--- config.mk ---
export PLATFORM = ihp-sg13g2
export DESIGN_NAME = vga_timing_gen
export DESIGN_NICKNAME = d
export VERILOG_FILES = /design/src/rtl/vga_timing_gen.sv
export SDC_FILE = /design/constraint.sdc
export NUM_CORES = 1
export LEC_CHECK = 0
export ABC_AREA = 1
export BUFFER_PORTS_ARGS = -buffer_cell sg13g2_buf_2
export CAP_MARGIN = 30
export CORE_MARGIN = 22
export CORE_UTILIZATION = 54
export DETAILED_ROUTE_END_ITERATION = 10
export PLACE_DENSITY = 0.81
export SKIP_LAST_GASP = 1
export SYNTH_ARGS = -nofsm -noshare
export SYNTH_HDL_FRONTEND = slang
export SYNTH_SLANG_ARGS = --single-unit
--- constraint.sdc ---
create_clock -name Clock -period 1.2 [get_ports Clock]
set_input_delay 0 -clock Clock [delete_from_list [all_inputs] [get_ports Clock]]
set_output_delay 0 -clock Clock [all_outputs]
set_load 0.02 [all_outputs]
--- src/rtl/vga_timing_gen.sv ---
// VGA raster timing generator: pixel-enable divider, merged H/V counters and
// combinational region/sync/strobe decode of the registered state.
module vga_timing_gen #(
   parameter int CW       = 10,
   parameter int H_ACTIVE = 640,
   parameter int H_FP     = 16,
   parameter int H_SYNC   = 96,
   parameter int H_BP     = 48,
   parameter int V_ACTIVE = 480,
   parameter int V_FP     = 10,
   parameter int V_SYNC   = 2,
   parameter int V_BP     = 33,
   parameter bit HS_POL   = 1'b0,
   parameter bit VS_POL   = 1'b0,
   parameter int CLK_DIV  = 2
) (
   input  logic          Clock,
   input  logic          Clear,
   input  logic          Enable,
   output logic [CW-1:0] HCount,
   output logic [CW-1:0] VCount,
   output logic [1:0]    HRegion,
   output logic [1:0]    VRegion,
   output logic          HSync,
   output logic          VSync,
   output logic          Active,
   output logic          PixelTick,
   output logic          LineEnd,
   output logic          FrameEnd
);

   localparam int H_TOTAL = H_ACTIVE + H_FP + H_SYNC + H_BP;
   localparam int V_TOTAL = V_ACTIVE + V_FP + V_SYNC + V_BP;
   localparam int DW      = (CLK_DIV > 1) ? $clog2(CLK_DIV) : 1;

   localparam logic [DW-1:0] DIV_MAX = DW'(CLK_DIV - 1);
   localparam logic [CW-1:0] H_END   = CW'(H_TOTAL - 1);
   localparam logic [CW-1:0] V_END   = CW'(V_TOTAL - 1);

   // Region boundaries kept 32-bit so a zero-width back porch cannot overflow CW.
   localparam int H_FP_START = H_ACTIVE;
   localparam int H_SY_START = H_ACTIVE + H_FP;
   localparam int H_BP_START = H_ACTIVE + H_FP + H_SYNC;
   localparam int V_FP_START = V_ACTIVE;
   localparam int V_SY_START = V_ACTIVE + V_FP;
   localparam int V_BP_START = V_ACTIVE + V_FP + V_SYNC;

   logic [DW-1:0] div;

   always_ff @(posedge Clock) begin
      if (Clear) begin
         div    <= '0;
         HCount <= '0;
         VCount <= '0;
      end else if (Enable) begin
         div <= (div == DIV_MAX) ? '0 : div + 1'b1;
         if (PixelTick) begin
            if (HCount == H_END) begin
               HCount <= '0;
               VCount <= (VCount == V_END) ? '0 : VCount + 1'b1;
            end else begin
               HCount <= HCount + 1'b1;
            end
         end
      end
   end

   always_comb begin
      if      (32'(HCount) < H_FP_START) HRegion = 2'd0;
      else if (32'(HCount) < H_SY_START) HRegion = 2'd1;
      else if (32'(HCount) < H_BP_START) HRegion = 2'd2;
      else                               HRegion = 2'd3;

      if      (32'(VCount) < V_FP_START) VRegion = 2'd0;
      else if (32'(VCount) < V_SY_START) VRegion = 2'd1;
      else if (32'(VCount) < V_BP_START) VRegion = 2'd2;
      else                               VRegion = 2'd3;
   end

   assign HSync     = (HRegion == 2'd2) ? HS_POL : ~HS_POL;
   assign VSync     = (VRegion == 2'd2) ? VS_POL : ~VS_POL;
   assign Active    = (HRegion == 2'd0) && (VRegion == 2'd0);
   assign PixelTick = Enable && (div == DIV_MAX);
   assign LineEnd   = PixelTick && (HCount == H_END);
   assign FrameEnd  = LineEnd && (VCount == V_END);

endmodule

# [Yosys cells after proc, flatten, opt, wreduce, memory -nomap -nowiden]
# Cells that the tools add are included.
[totals] inputBits=3 reg_bits=21 elab_cells=35
[op_classes] reduce_logical=8 n_addsub=3 mux=11 eq_ne=4 magnitude_cmp=6
[op_table] cell="< comparator 10 bit (second input constant)" n=3
[op_table] cell="< comparator 10 x 9 -> 1 bit (second input constant)" n=3
[op_table] cell="adder 10 x 1 -> 10 bit (second input constant)" n=2
[op_table] cell="== test 10 bit (second input constant)" n=2
[op_table] cell="2-to-1 mux 10 bit" n=2
[op_table] cell="2-to-1 mux 2 bit" n=4
[op_table] cell="2-to-1 mux 1 bit" n=5
[op_table] cell="== test 2 bit (second input constant)" n=2
[op_table] cell="logical AND 1 bit" n=4
[op_table] cell="zero test 2 bit" n=2
[op_table] cell="AND reduction 3 bit" n=1
[op_table] cell="AND reduction 2 bit" n=1
[op_table] cell="adder 1 bit (second input constant)" n=1

# [Depth between registers and ports, before layout]
# Gate-level depths: netlist (run 1).
[depth] word_depth=6 mapped_depth=8 ltp_nobuf=8

# [Worst setup path after synthesis (run 1)]
# Ideal clock, no wire load.
[synth_timing] path_kind="register to register" from="register HCount[1]" to="register VCount[9]" path_buffers=1 path_stages_with_launch=9 t_arrival_ns=0.940 setup_ns=0.122 required_ns=1.078 synth_period_minus_slack_ns=1.062 slack_ns=0.138 cell_sequence="dfrbpq_1 > nand2_2 > nor2_2 > nand3_1 > nor2b_2 > buf_8 > nand3_1 > nand2_1 > nor2_1"
[synth_between] elab_chain_len=2
[synth_rtl] element="from (decl)" line_no="20" text="output logic [CW-1:0] HCount,"
[synth_rtl] element="from (signal assigned)" line_no="62" text="HCount <= HCount + 1'b1;"
[synth_rtl] element="== test 10 bit" line_no="58" text="if (HCount == H_END) begin"
[synth_rtl] element="AND reduction 3 bit (no source line)"
[synth_rtl] element="to (signal assigned)" line_no="60" text="VCount <= (VCount == V_END) ? '0 : VCount + 1'b1;"
[synth_rtl] element="to (decl)" line_no="21" text="output logic [CW-1:0] VCount,"
# No other way between the ends.
# A chain may end at the register's enable or synchronous reset.

# [Worst setup path after layout (run 1)]
[layout_timing] from="input Enable" to="output FrameEnd"
[layout_between] elab_chain_len=3
[layout_rtl] element="from (decl)" line_no="19" text="input logic Enable,"
[layout_rtl] element="logical AND 1 bit" line_no="83" text="assign PixelTick = Enable && (div == DIV_MAX);"
[layout_rtl] element="logical AND 1 bit" line_no="84" text="assign LineEnd = PixelTick && (HCount == H_END);"
[layout_rtl] element="logical AND 1 bit" line_no="85" text="assign FrameEnd = LineEnd && (VCount == V_END);"
[layout_rtl] element="to (decl)" line_no="29" text="output logic FrameEnd"
# No other way between the ends.

==> metrics.csv, run 1 <==
stage,metric,value,unit
run_status,outcome,finished clean,
finish,instances_no_fill,238,
global_route,grt_max_degree,9,
worst_setup_path,start_kind,input port,
global_route,use_metal3,8.54,%
placement,dpl_cell_area,2700,um^2
sta,setup_viol,0,
floorplanning,die_area,11700,um^2
floorplanning,tapCellCount,0,
sta,fmax,871,MHz
global_route,grt_pass1_wl,7.58,mm
worst_setup_path,cpMostUsedCell,buf_2,
global_route,first_global_vias,1232,
synthesis,ys_seq_elements,21,
clock_tree,ctsLongestPathBuffers,2,
placement,place_inst,225,
route,viasPerCell,5.28,
sta,layout_setup_ws,0.0519,ns
floorplanning,core_region_area,3860,um^2
synthesis,avgSynthCellArea,13.4,um^2
worst_setup_path,crit_arrival,1.15,ns
sta,relSlewSlack,91.3,%
floorplanning,die_h,108,um
route,wl_metal2,2.62,mm
finish,nets,240,
sta,hold_viol_final,0,
worst_setup_path,cp_slowest_cell,dlygate4sd3_1,
route,wl_metal3,1.96,mm
finish,antenna_cells,0,
run,maxCapViolations,0,
power_and_ir_drop,leakage,76.6,nW
worst_setup_path,crit_chain,dlygate4sd3_1 > buf_2 > nand2_2 > nor2_2 > nand3_1 > nor2b_2 > inv_2 > nor2_1 > buf_2,
route,ant_nets,0,
sta,finalCritPeriodShare,95.7,%
synthesis,synth-seq-area-share,46.4,%
synthesis,syn_area,2220,um^2
power_and_ir_drop,p_total,1.24,mW
synthesis,synth_area_leaders,"dfrbpq_1 (46%), nor2_1 (9.5%), nand2_1 (8.5%)",
finish,final_cell_mix,"buf_2 (37), nor2_1 (29), nand2_1 (26), inv_1 (24), tiehi (21)",
route,drt-initial-drc-count,65,
synthesis,syn-instance-count,165,
clock_tree,numCtsBuffers,5,
synthesis,yosysWarnings,1,
finish,syn_to_final_growth,28.1,%
route,metal4_length,207,um
worst_setup_path,critPathMaxStageDelay,0.35,ns
worst_setup_path,crit_buf_inv,4,
floorplanning,io_pins,33,
clock_tree,cts.clk_slew.worst_paths,0.07,ns
floorplanning,num_rows,16,
clock_tree,htreeDepth,2,
sta,period_minus_slack,1.15,ns
placement,io_buffers,32,
global_route,grt_usage,5.70,%
floorplanning,initial_core_util,57.4,%
route,drcViolationCount,0,
placement,dp_hpwl,3.79,mm
worst_setup_path,rrSetupSlack,0.08,ns
sta,finalMaxSlewViolations,0,
worst_setup_path,critical_path.top_delay_family,buffers and inverters,
finish,fillers,188,
clock_tree,clkSinkCount,21,
global_route,grt_util_metal4,0,%
power_and_ir_drop,power_density,435,nW/um^2
synthesis,synth_top_area_cell,dfrbpq_1,
clock_tree,cts_tree,done,
synthesis,yosysTopAreaCellShare,46.4,%
worst_setup_path,path_max_fanout,6,
worst_setup_path,path_class,in2out,
route,routedWlPerCell,20.1,um
route,dr.pass1.iters,4,
finish,final_cell_area,2840,um^2
global_route,top_usage_layer,Metal2,
route,wirelength,4.79,mm
finish,final_common_cell,buf_2,
sta,fin_skew,0.00434,ns
sta,hold_ws,0.325,ns
sta,worst_pin_slew,0.218,ns
clock_tree,worstSkewPairLatency,0.20,ns
global_route,grt_util_metal2,15.1,%
hold_path,hold_path_class,in2reg,
sta,drv_fanout,0,
worst_setup_path,end_kind,output pin,
placement,place_congestion,0.522,
global_route,gr-total-overflow,0,
finish,drive_gt1_share,21.0,%
route,num_vias,1256,
placement,pre_cts_slack,0.0379,ns
floorplanning,die_w,108,um
synthesis,ys_types,24,
global_route,antenna_found_initial,0,
worst_setup_path,required,1.20,ns
power_and_ir_drop,ir_drop,0.00263,V
clock_tree,cts-root-buf,buf_2,
[power by group]
part / total, mW / switching (mW) / internal, mW
registers: 0.948 / 0.00299 / 0.945
clock network: 0.248 / 0.157 / 0.0908
logic: 0.0402 / 0.0268 / 0.0134
total: 1.24 / 0.187 / 1.05
[routing by layer]
metal	up-vias	share of wire [%]
Metal4	2	4.3
Metal1	665	-
Metal3	44	41
Metal2	545	55
Metal5	-	0.083
[logic make-up after synthesis]
family / synth area share [%]
buffers and inverters: 6.87
xor gates and xnor gates: 2.62
DFF: 46.4
AOI/OAI and AO/OA: 6.63
other: 0.327
and+or+nand+nor: 37.2
[path summary, 6_finish.rpt]
path / cells after the start / endpoint / from
worst max-delay path: 9 / FrameEnd / Enable
worst min-delay path: 3 / VCount[2] / Clear
worst min register to register: 2 / VCount[6] / VCount[6]
worst max register to register: 8 / VCount[5] / div
[Yosys cell counts, drive strengths merged]
cell,instances
nor2,32
a22oi,1
inv,22
nor4,1
and2,1
xnor2,3
and3,1
nand2,28
nor3,12
or2,1
a21oi,10
buf,2
tiehi,1
dfrbpq,21
o21ai,5
xor2,1
nor2b,6
nand3,17
[sequential cells by signal (all words and copies together) (netlist names)]
signal and count:
HCount 10, VCount 10, div 1
[layout make-up]
| type | count | area [um^2] | share of cell area [%] |
|---|---|---|---|
| Sequential cell | 21 | 1030 | 36.4 |
| Inverter | 22 | 122 | 4.28 |
| Clock inverter | 3 | 16.3 | 0.575 |
| Multi-Input combinational cell | 119 | 1050 | 36.9 |
| Tie cell | 21 | 152 | 5.37 |
| Clock buffer | 5 | 45.4 | 1.60 |
| Timing Repair Buffer | 47 | 425 | 15.0 |
[stage by stage]
step           setup TNS, ns  utilization [%]
3_3_place_gp               0             69.8
4_1_cts                    0             72.5
2_1_floorplan              0                -
3_5_place_dp               0             69.8
6_report                   0             73.5
5_1_grt              -0.0530             73.5
[worst min-delay path, stage by stage]
cell           delay, ns
dlygate4sd3_1       0.35
buf_2               0.11
a21oi_1             0.04
[timing repair]
item / CTS / global route
hold buffers: 2 / 0
setup buffers: 1 / 2
gates resized for setup: 0 / 5
hold endpoints to repair: 5 / 0
pin swaps: 0 / 2
endpoints found under the setup margin: 2 / 5
Power figures use the tool's default switching activity.
==> run 2: changes to the inputs <==
ABC_AREA = unset   (was 1)
CORE_UTILIZATION = 53   (was 54)
PLACE_DENSITY = 0.8   (was 0.81)
clock period = 1.3 ns   (was 1.2 ns; I/O delays follow)
==> run 2 against run 1 <==
Effect of this change:
- critical path depth stayed put
- total power is 7.9% lower
- register-to-register slack hardly changed
- sequential share of layout area is 1.3 points higher
- sequential power is 7.2% lower
==> metrics.csv, run 2 <==
stage,metric,value,unit
power_and_ir_drop,ir_drop,0.00373,V
route,dr.pass1.iters,4,
floorplanning,die_area,11600,um^2
clock_tree,cts.clk_slew.worst_paths,0.06,ns
placement,io_buffers,32,
power_and_ir_drop,power_density,414,nW/um^2
synthesis,synth_area_leaders,"dfrbpq_1 (48%), xnor2_1 (8.1%), nor2_1 (6.4%)",
synthesis,ys_types,26,
synthesis,avgSynthCellArea,16.6,um^2
synthesis,ys.flop_type,dfrbpq_1,
run_status,outcome,finished clean,
global_route,grt_usage,5.44,%
hold_path,hold_path.startpoint,Clear,
floorplanning,die_h,108,um
finish,nets,203,
global_route,grt_max_degree,9,
finish,top_regs,"HCount: 10 flops, VCount: 10 flops, div: 1 flops",
sta,setup_viol,0,
synthesis,ys_seq_elements,21,
synthesis,yosysMostFrequentCell,dfrbpq_1,
synthesis,syn_area,2150,um^2
clock_tree,worstSkewPairLatency,0.20,ns
route,viasPerCell,5.47,
clock_tree,cts_tree,done,
synthesis,syn-instance-count,130,
route,drt-initial-drc-count,41,
sta,fin_skew,0.0143,ns
clock_tree,clkSinkCount,21,
worst_setup_path,path_class,in2reg,
global_route,antenna_found_initial,0,
clock_tree,htreeDepth,2,
synthesis,synth_top_area_cell,dfrbpq_1,
route,ant_nets,0,
synthesis,yosysTopAreaCellShare,47.8,%
sta,relSlewSlack,90.5,%
placement,pre_cts_slack,0.122,ns
sta,finalMaxSlewViolations,0,
floorplanning,initial_core_util,56.2,%
hold_path,hold_depth,3,
finish,drive_gt1_share,22.9,%
floorplanning,num_rows,16,
worst_setup_path,reg2reg_depth,7,
power_and_ir_drop,p_total,1.14,mW
synthesis,yosys-top-cells-count,"dfrbpq_1 (21), nor2_1 (19), xnor2_1 (12), nand3_1 (9), nand4_1 (9)",
run,maxCapViolations,0,
worst_setup_path,rrSetupSlack,0.08,ns
hold_path,hold_path_class,in2reg,
power_and_ir_drop,leakage,80.0,nW
clock_tree,numCtsBuffers,5,
worst_setup_path,end_kind,register,
floorplanning,core_region_area,3830,um^2
finish,syn_to_final_growth,27.6,%
sta,worst_pin_slew,0.239,ns
sta,hold_viol_final,0,
global_route,gr-total-overflow,0,
finish,final_common_cell,buf_2,
route,wirelength,4.41,mm
clock_tree,ctsLongestPathBuffers,2,
sta,period_minus_slack,1.27,ns
global_route,grt_pass1_wl,6.78,mm
finish,utilization,71.7,%
route,drcViolationCount,0,
finish,antenna_cells,0,
worst_setup_path,crit_arrival,1.35,ns
worst_setup_path,start_kind,input port,
finish,instances_no_fill,201,
synthesis,yosysWarnings,1,
hold_path,worst_hold_path.endpoint,HCount[0],
placement,place_inst,183,
worst_setup_path,required,1.38,ns
sta,fmax,788,MHz
sta,finalCritPeriodShare,97.6,%
worst_setup_path,r2r_start,div,
route,routedWlPerCell,22.0,um
floorplanning,die_w,108,um
synthesis,synth-seq-area-share,47.8,%
global_route,first_global_vias,1077,
worst_setup_path,rr_endpoint,VCount[0],
floorplanning,tapCellCount,0,
route,num_vias,1100,
floorplanning,io_pins,33,
placement,place_congestion,0.493,
sta,drv_fanout,0,
worst_setup_path,path_max_fanout,6,
clock_tree,cts-root-buf,buf_2,
sta,layout_setup_ws,0.0309,ns
placement,dp_hpwl,3.34,mm
finish,final_cell_mix,"buf_2 (38), tiehi (21), nor2_1 (19), dfrbpq_1 (18), buf_1 (13)",
[run 2: cell types whose count changed after synthesis, moves of 8 or more]
cell and change:
xnor2_1 +9, nand4_1 +9, nor2_1 -10, inv_1 -16, nand2_1 -22, nand3_1 -8
[run 2: worst max path at each step]
| stage | start | end | slack, ns |
|---|---|---|---|
| 5_1_grt | Enable | FrameEnd | -0.02 |
| 3_5_place_dp | HCount[1] | HCount[9] | 0.12 |
| 6_report | Enable | VCount[0] | 0.03 |
| 3_3_place_gp | HCount[1] | VCount[3] | 0.17 |
| 2_1_floorplan | HCount[1] | VCount[0] | 0.10 |
| 4_1_cts | HCount[1] | FrameEnd | 0.04 |
[run 2: stage by stage]
step | instance area, um^2 | hold WS, ns | TNS (ns)
final | 2750 | 0.316 | 0
after global routing | 2750 | 0.305 | -0.0173
after CTS | 2690 | 0.310 | 0
after detailed placement | 2590 | 0.155 | 0
after global placement | 2590 | 0.141 | 0
after floorplan | 2300 | 0.114 | 0
[run 2: power by group]
part	switching (mW)	internal (mW)
Clock	0.140	0.0839
Combinational	0.0218	0.0132
Sequential	0.00451	0.875
[run 2: cell families (layout without fill, tap and decap cells)]
kind of cell,Yosys count,in the layout,synth area share [%]
AO/OA/AOI/OAI,9,9,4.30
AND/OR/NAND/NOR,70,70,31.5
flip-flops,21,21,47.8
XOR/XNOR,19,19,12.8
buffers and inverters,10,61,3.29
other,1,21,0.337
[run 2: final cells by class]
cell class | instances | area, um^2
clock buffer | 5 | 45.4
fill | 188 | 1080
multi-input combinational | 98 | 1050
tie | 21 | 152
timing repair buffer | 48 | 426
sequential | 21 | 1030
inverter | 5 | 27.2
clock inverter | 3 | 16.3
[run 2: layer usage]
metal	vias up	track usage [%]	wire, um	share of wire, %
Metal5	-	0	0	0
Metal4	0	0	78	1.8
Metal3	16	7.96	1900	43
Metal2	501	14.7	2440	55
Metal1	583	-	-	-
[run 2: what timing repair did]
action                                  in CTS  in global routing
setup buffers                                1                  8
endpoints found under the setup margin       1                  1
hold buffers                                 2                  0
pin swaps                                    1                  1
endpoints found under the hold margin        3                  0
resized for setup                            1                  3
[run 2: critical path, stage by stage]
cell	delay (ns)
dlygate4sd3_1	0.35
buf_2	0.09
and4_2	0.22
nand4_1	0.12
buf_2	0.13
nor2_2	0.13
buf_1	0.11
a21o_1	0.14
nor2_1	0.06
==> run 3: changes to the inputs <==
PLACE_DENSITY = unset   (was 0.8)
PLACE_DENSITY_LB_ADDON = 0.12   (was unset)
==> run 3 against run 2 <==
Effect of this change:
- clock skew fell by 0.0060 ns
- sequential cell count stayed put
- largest cell class unchanged
- worst hold slack worse by 0.015 ns
- clock power increased by 3%
- non-clock buffer count is 5 lower
- maximum frequency grew 2.9%
- global-route usage grew 0.065 points
- final area fell by 1.3%
- sequential power barely moved
- register-to-register slack about the same
- count of clock-buffer cells in the layout unchanged
- final cell count decreased by 2.5%
==> metrics.csv, run 3 (synthesis results as in run 2) <==
stage,metric,value,unit
sta,finalMaxSlewViolations,0,
route,dr.pass1.iters,4,
sta,setup_viol,0,
sta,relSlewSlack,90.3,%
power_and_ir_drop,leakage,79.1,nW
global_route,grt_usage,5.51,%
sta,rsz0062_at_grt,no,
worst_setup_path,path_class,in2reg,
worst_setup_path,crit_arrival,1.32,ns
clock_tree,cts_tree,done,
worst_setup_path,reg2reg_depth,5,
clock_tree,cts.clk_slew.worst_paths,0.07,ns
clock_tree,numCtsBuffers,5,
route,ant_nets,0,
floorplanning,die_w,108,um
finish,utilization,70.8,%
power_and_ir_drop,ir_drop,0.00336,V
route,viasPerCell,5.38,
floorplanning,io_pins,33,
finish,register_area,1030,um^2
worst_setup_path,start_kind,input port,
global_route,grt_max_degree,9,
global_route,antenna_found_initial,0,
floorplanning,core_region_area,3830,um^2
power_and_ir_drop,power_density,422,nW/um^2
floorplanning,num_rows,16,
sta,tns,0,ns
finish,fillers,195,
sta,fin_skew,0.00829,ns
sta,worst_pin_slew,0.244,ns
floorplanning,die_h,108,um
run_status,outcome,finished clean,
worst_setup_path,required,1.38,ns
finish,drive_gt1_share,24.0,%
finish,multi_input_area,1050,um^2
worst_setup_path,path_max_fanout,4,
sta,finalCritPeriodShare,94.9,%
placement,io_buffers,32,
clock_tree,htreeDepth,2,
clock_tree,worstSkewPairLatency,0.20,ns
sta,hold_viol_final,0,
placement,place_congestion,0.492,
hold_path,hold_path_class,in2reg,
worst_setup_path,critPathMaxStageDelay,0.34,ns
global_route,first_global_vias,1050,
placement,dp_hpwl,3.42,mm
run,maxCapViolations,0,
route,num_vias,1055,
finish,syn_to_final_growth,26.0,%
global_route,grt_pass1_wl,6.77,mm
worst_setup_path,crit_chain,dlygate4sd3_1 > buf_2 > nand4_1 > nor4_2 > nand4_1 > xor2_1 > nor3_2,
floorplanning,tapCellCount,0,
worst_setup_path,end_kind,register,
sta,fmax,811,MHz
sta,drv_fanout,0,
route,drcViolationCount,0,
route,routedWlPerCell,22.4,um
global_route,gr-total-overflow,0,
finish,final_cell_mix,"buf_2 (39), tiehi (21), nor2_1 (19), dfrbpq_1 (18), xnor2_1 (12)",
worst_setup_path,cpMostUsedCell,nand4_1,
floorplanning,die_area,11600,um^2
finish,antenna_cells,0,
finish,top_regs,"HCount: 10 flops, VCount: 10 flops, div: 1 flops",
sta,period_minus_slack,1.23,ns
finish,nets,198,
worst_setup_path,cp_slowest_cell,dlygate4sd3_1,
route,drt-initial-drc-count,44,
floorplanning,initial_core_util,56.2,%
clock_tree,cts-root-buf,buf_2,
clock_tree,ctsLongestPathBuffers,2,
route,wirelength,4.38,mm
hold_path,hold_depth,3,
clock_tree,clkSinkCount,21,
finish,final_common_cell,buf_2,
==> run 3: cell count changes in the layout (fill, tap and decap cells not counted) <==
cell	delta
buf_1	-6
buf_2	+1
==> run 3: where the power goes <==
group	internal [mW]	switching, mW
logic	0.0132	0.0226
registers	0.875	0.00430
clock network	0.0839	0.146
==> run 3: repair_timing <==
| item | CTS | global route |
|---|---|---|
| endpoints found under the setup margin | 1 | 3 |
| setup buffers | 0 | 3 |
| hold buffers | 2 | 0 |
| gates resized for setup | 1 | 4 |
| hold endpoints to repair | 3 | 0 |
==> run 3: final timing paths <==
| check | startpoint | end | slack [ns] |
|---|---|---|---|
| worst max-delay path | Enable | HCount[9] | 0.07 |
| worst min-delay path | Clear | div | 0.30 |
| worst max register to register | div | HCount[9] | 0.09 |
| worst min register to register | div | div | 0.35 |
==> run 3: metal layers <==
| metal | GRT usage [%] | wire length (um) | vias up | share of wire, % |
|---|---|---|---|---|
| Metal1 | - | - | 578 | - |
| Metal2 | 15.4 | 2500 | 453 | 57 |
| Metal3 | 7.67 | 1800 | 24 | 41 |
| Metal4 | 0 | 76 | 0 | 1.7 |
| Metal5 | 0 | 0 | - | 0 |
==> run 3: worst max-delay path, delay by kind of cell <==
kind	cells	cell delay, ns
and+or+nand+nor	4	0.75
buffers and inverters	2	0.43
xor gates and xnor gates	1	0.14
==> run 3: metrics by stage <==
step | hold slack, ns | setup WS (ns) | instances | power [mW] | area, um^2
after detailed placement | 0.158 | 0.103 | 183 | 0.925 | 2590
final | 0.301 | 0.0669 | 196 | 1.15 | 2710
after CTS | 0.291 | 0.0344 | 193 | 1.15 | 2690
after global placement | 0.149 | 0.135 | 183 | 0.925 | 2590
after global routing | 0.286 | 0.000286 | 196 | 1.18 | 2710
after floorplan | 0.114 | 0.105 | 150 | 0.915 | 2300
==> run 3: final cells by class <==
type	count	share of cell area, %
multi-input cells	98	38.6
flip-flops and latches	21	38.1
repair buffers	43	14.4
tie cells	21	5.61
clock buffers	5	1.67
inverters	5	1.00
clock inverters	3	0.602
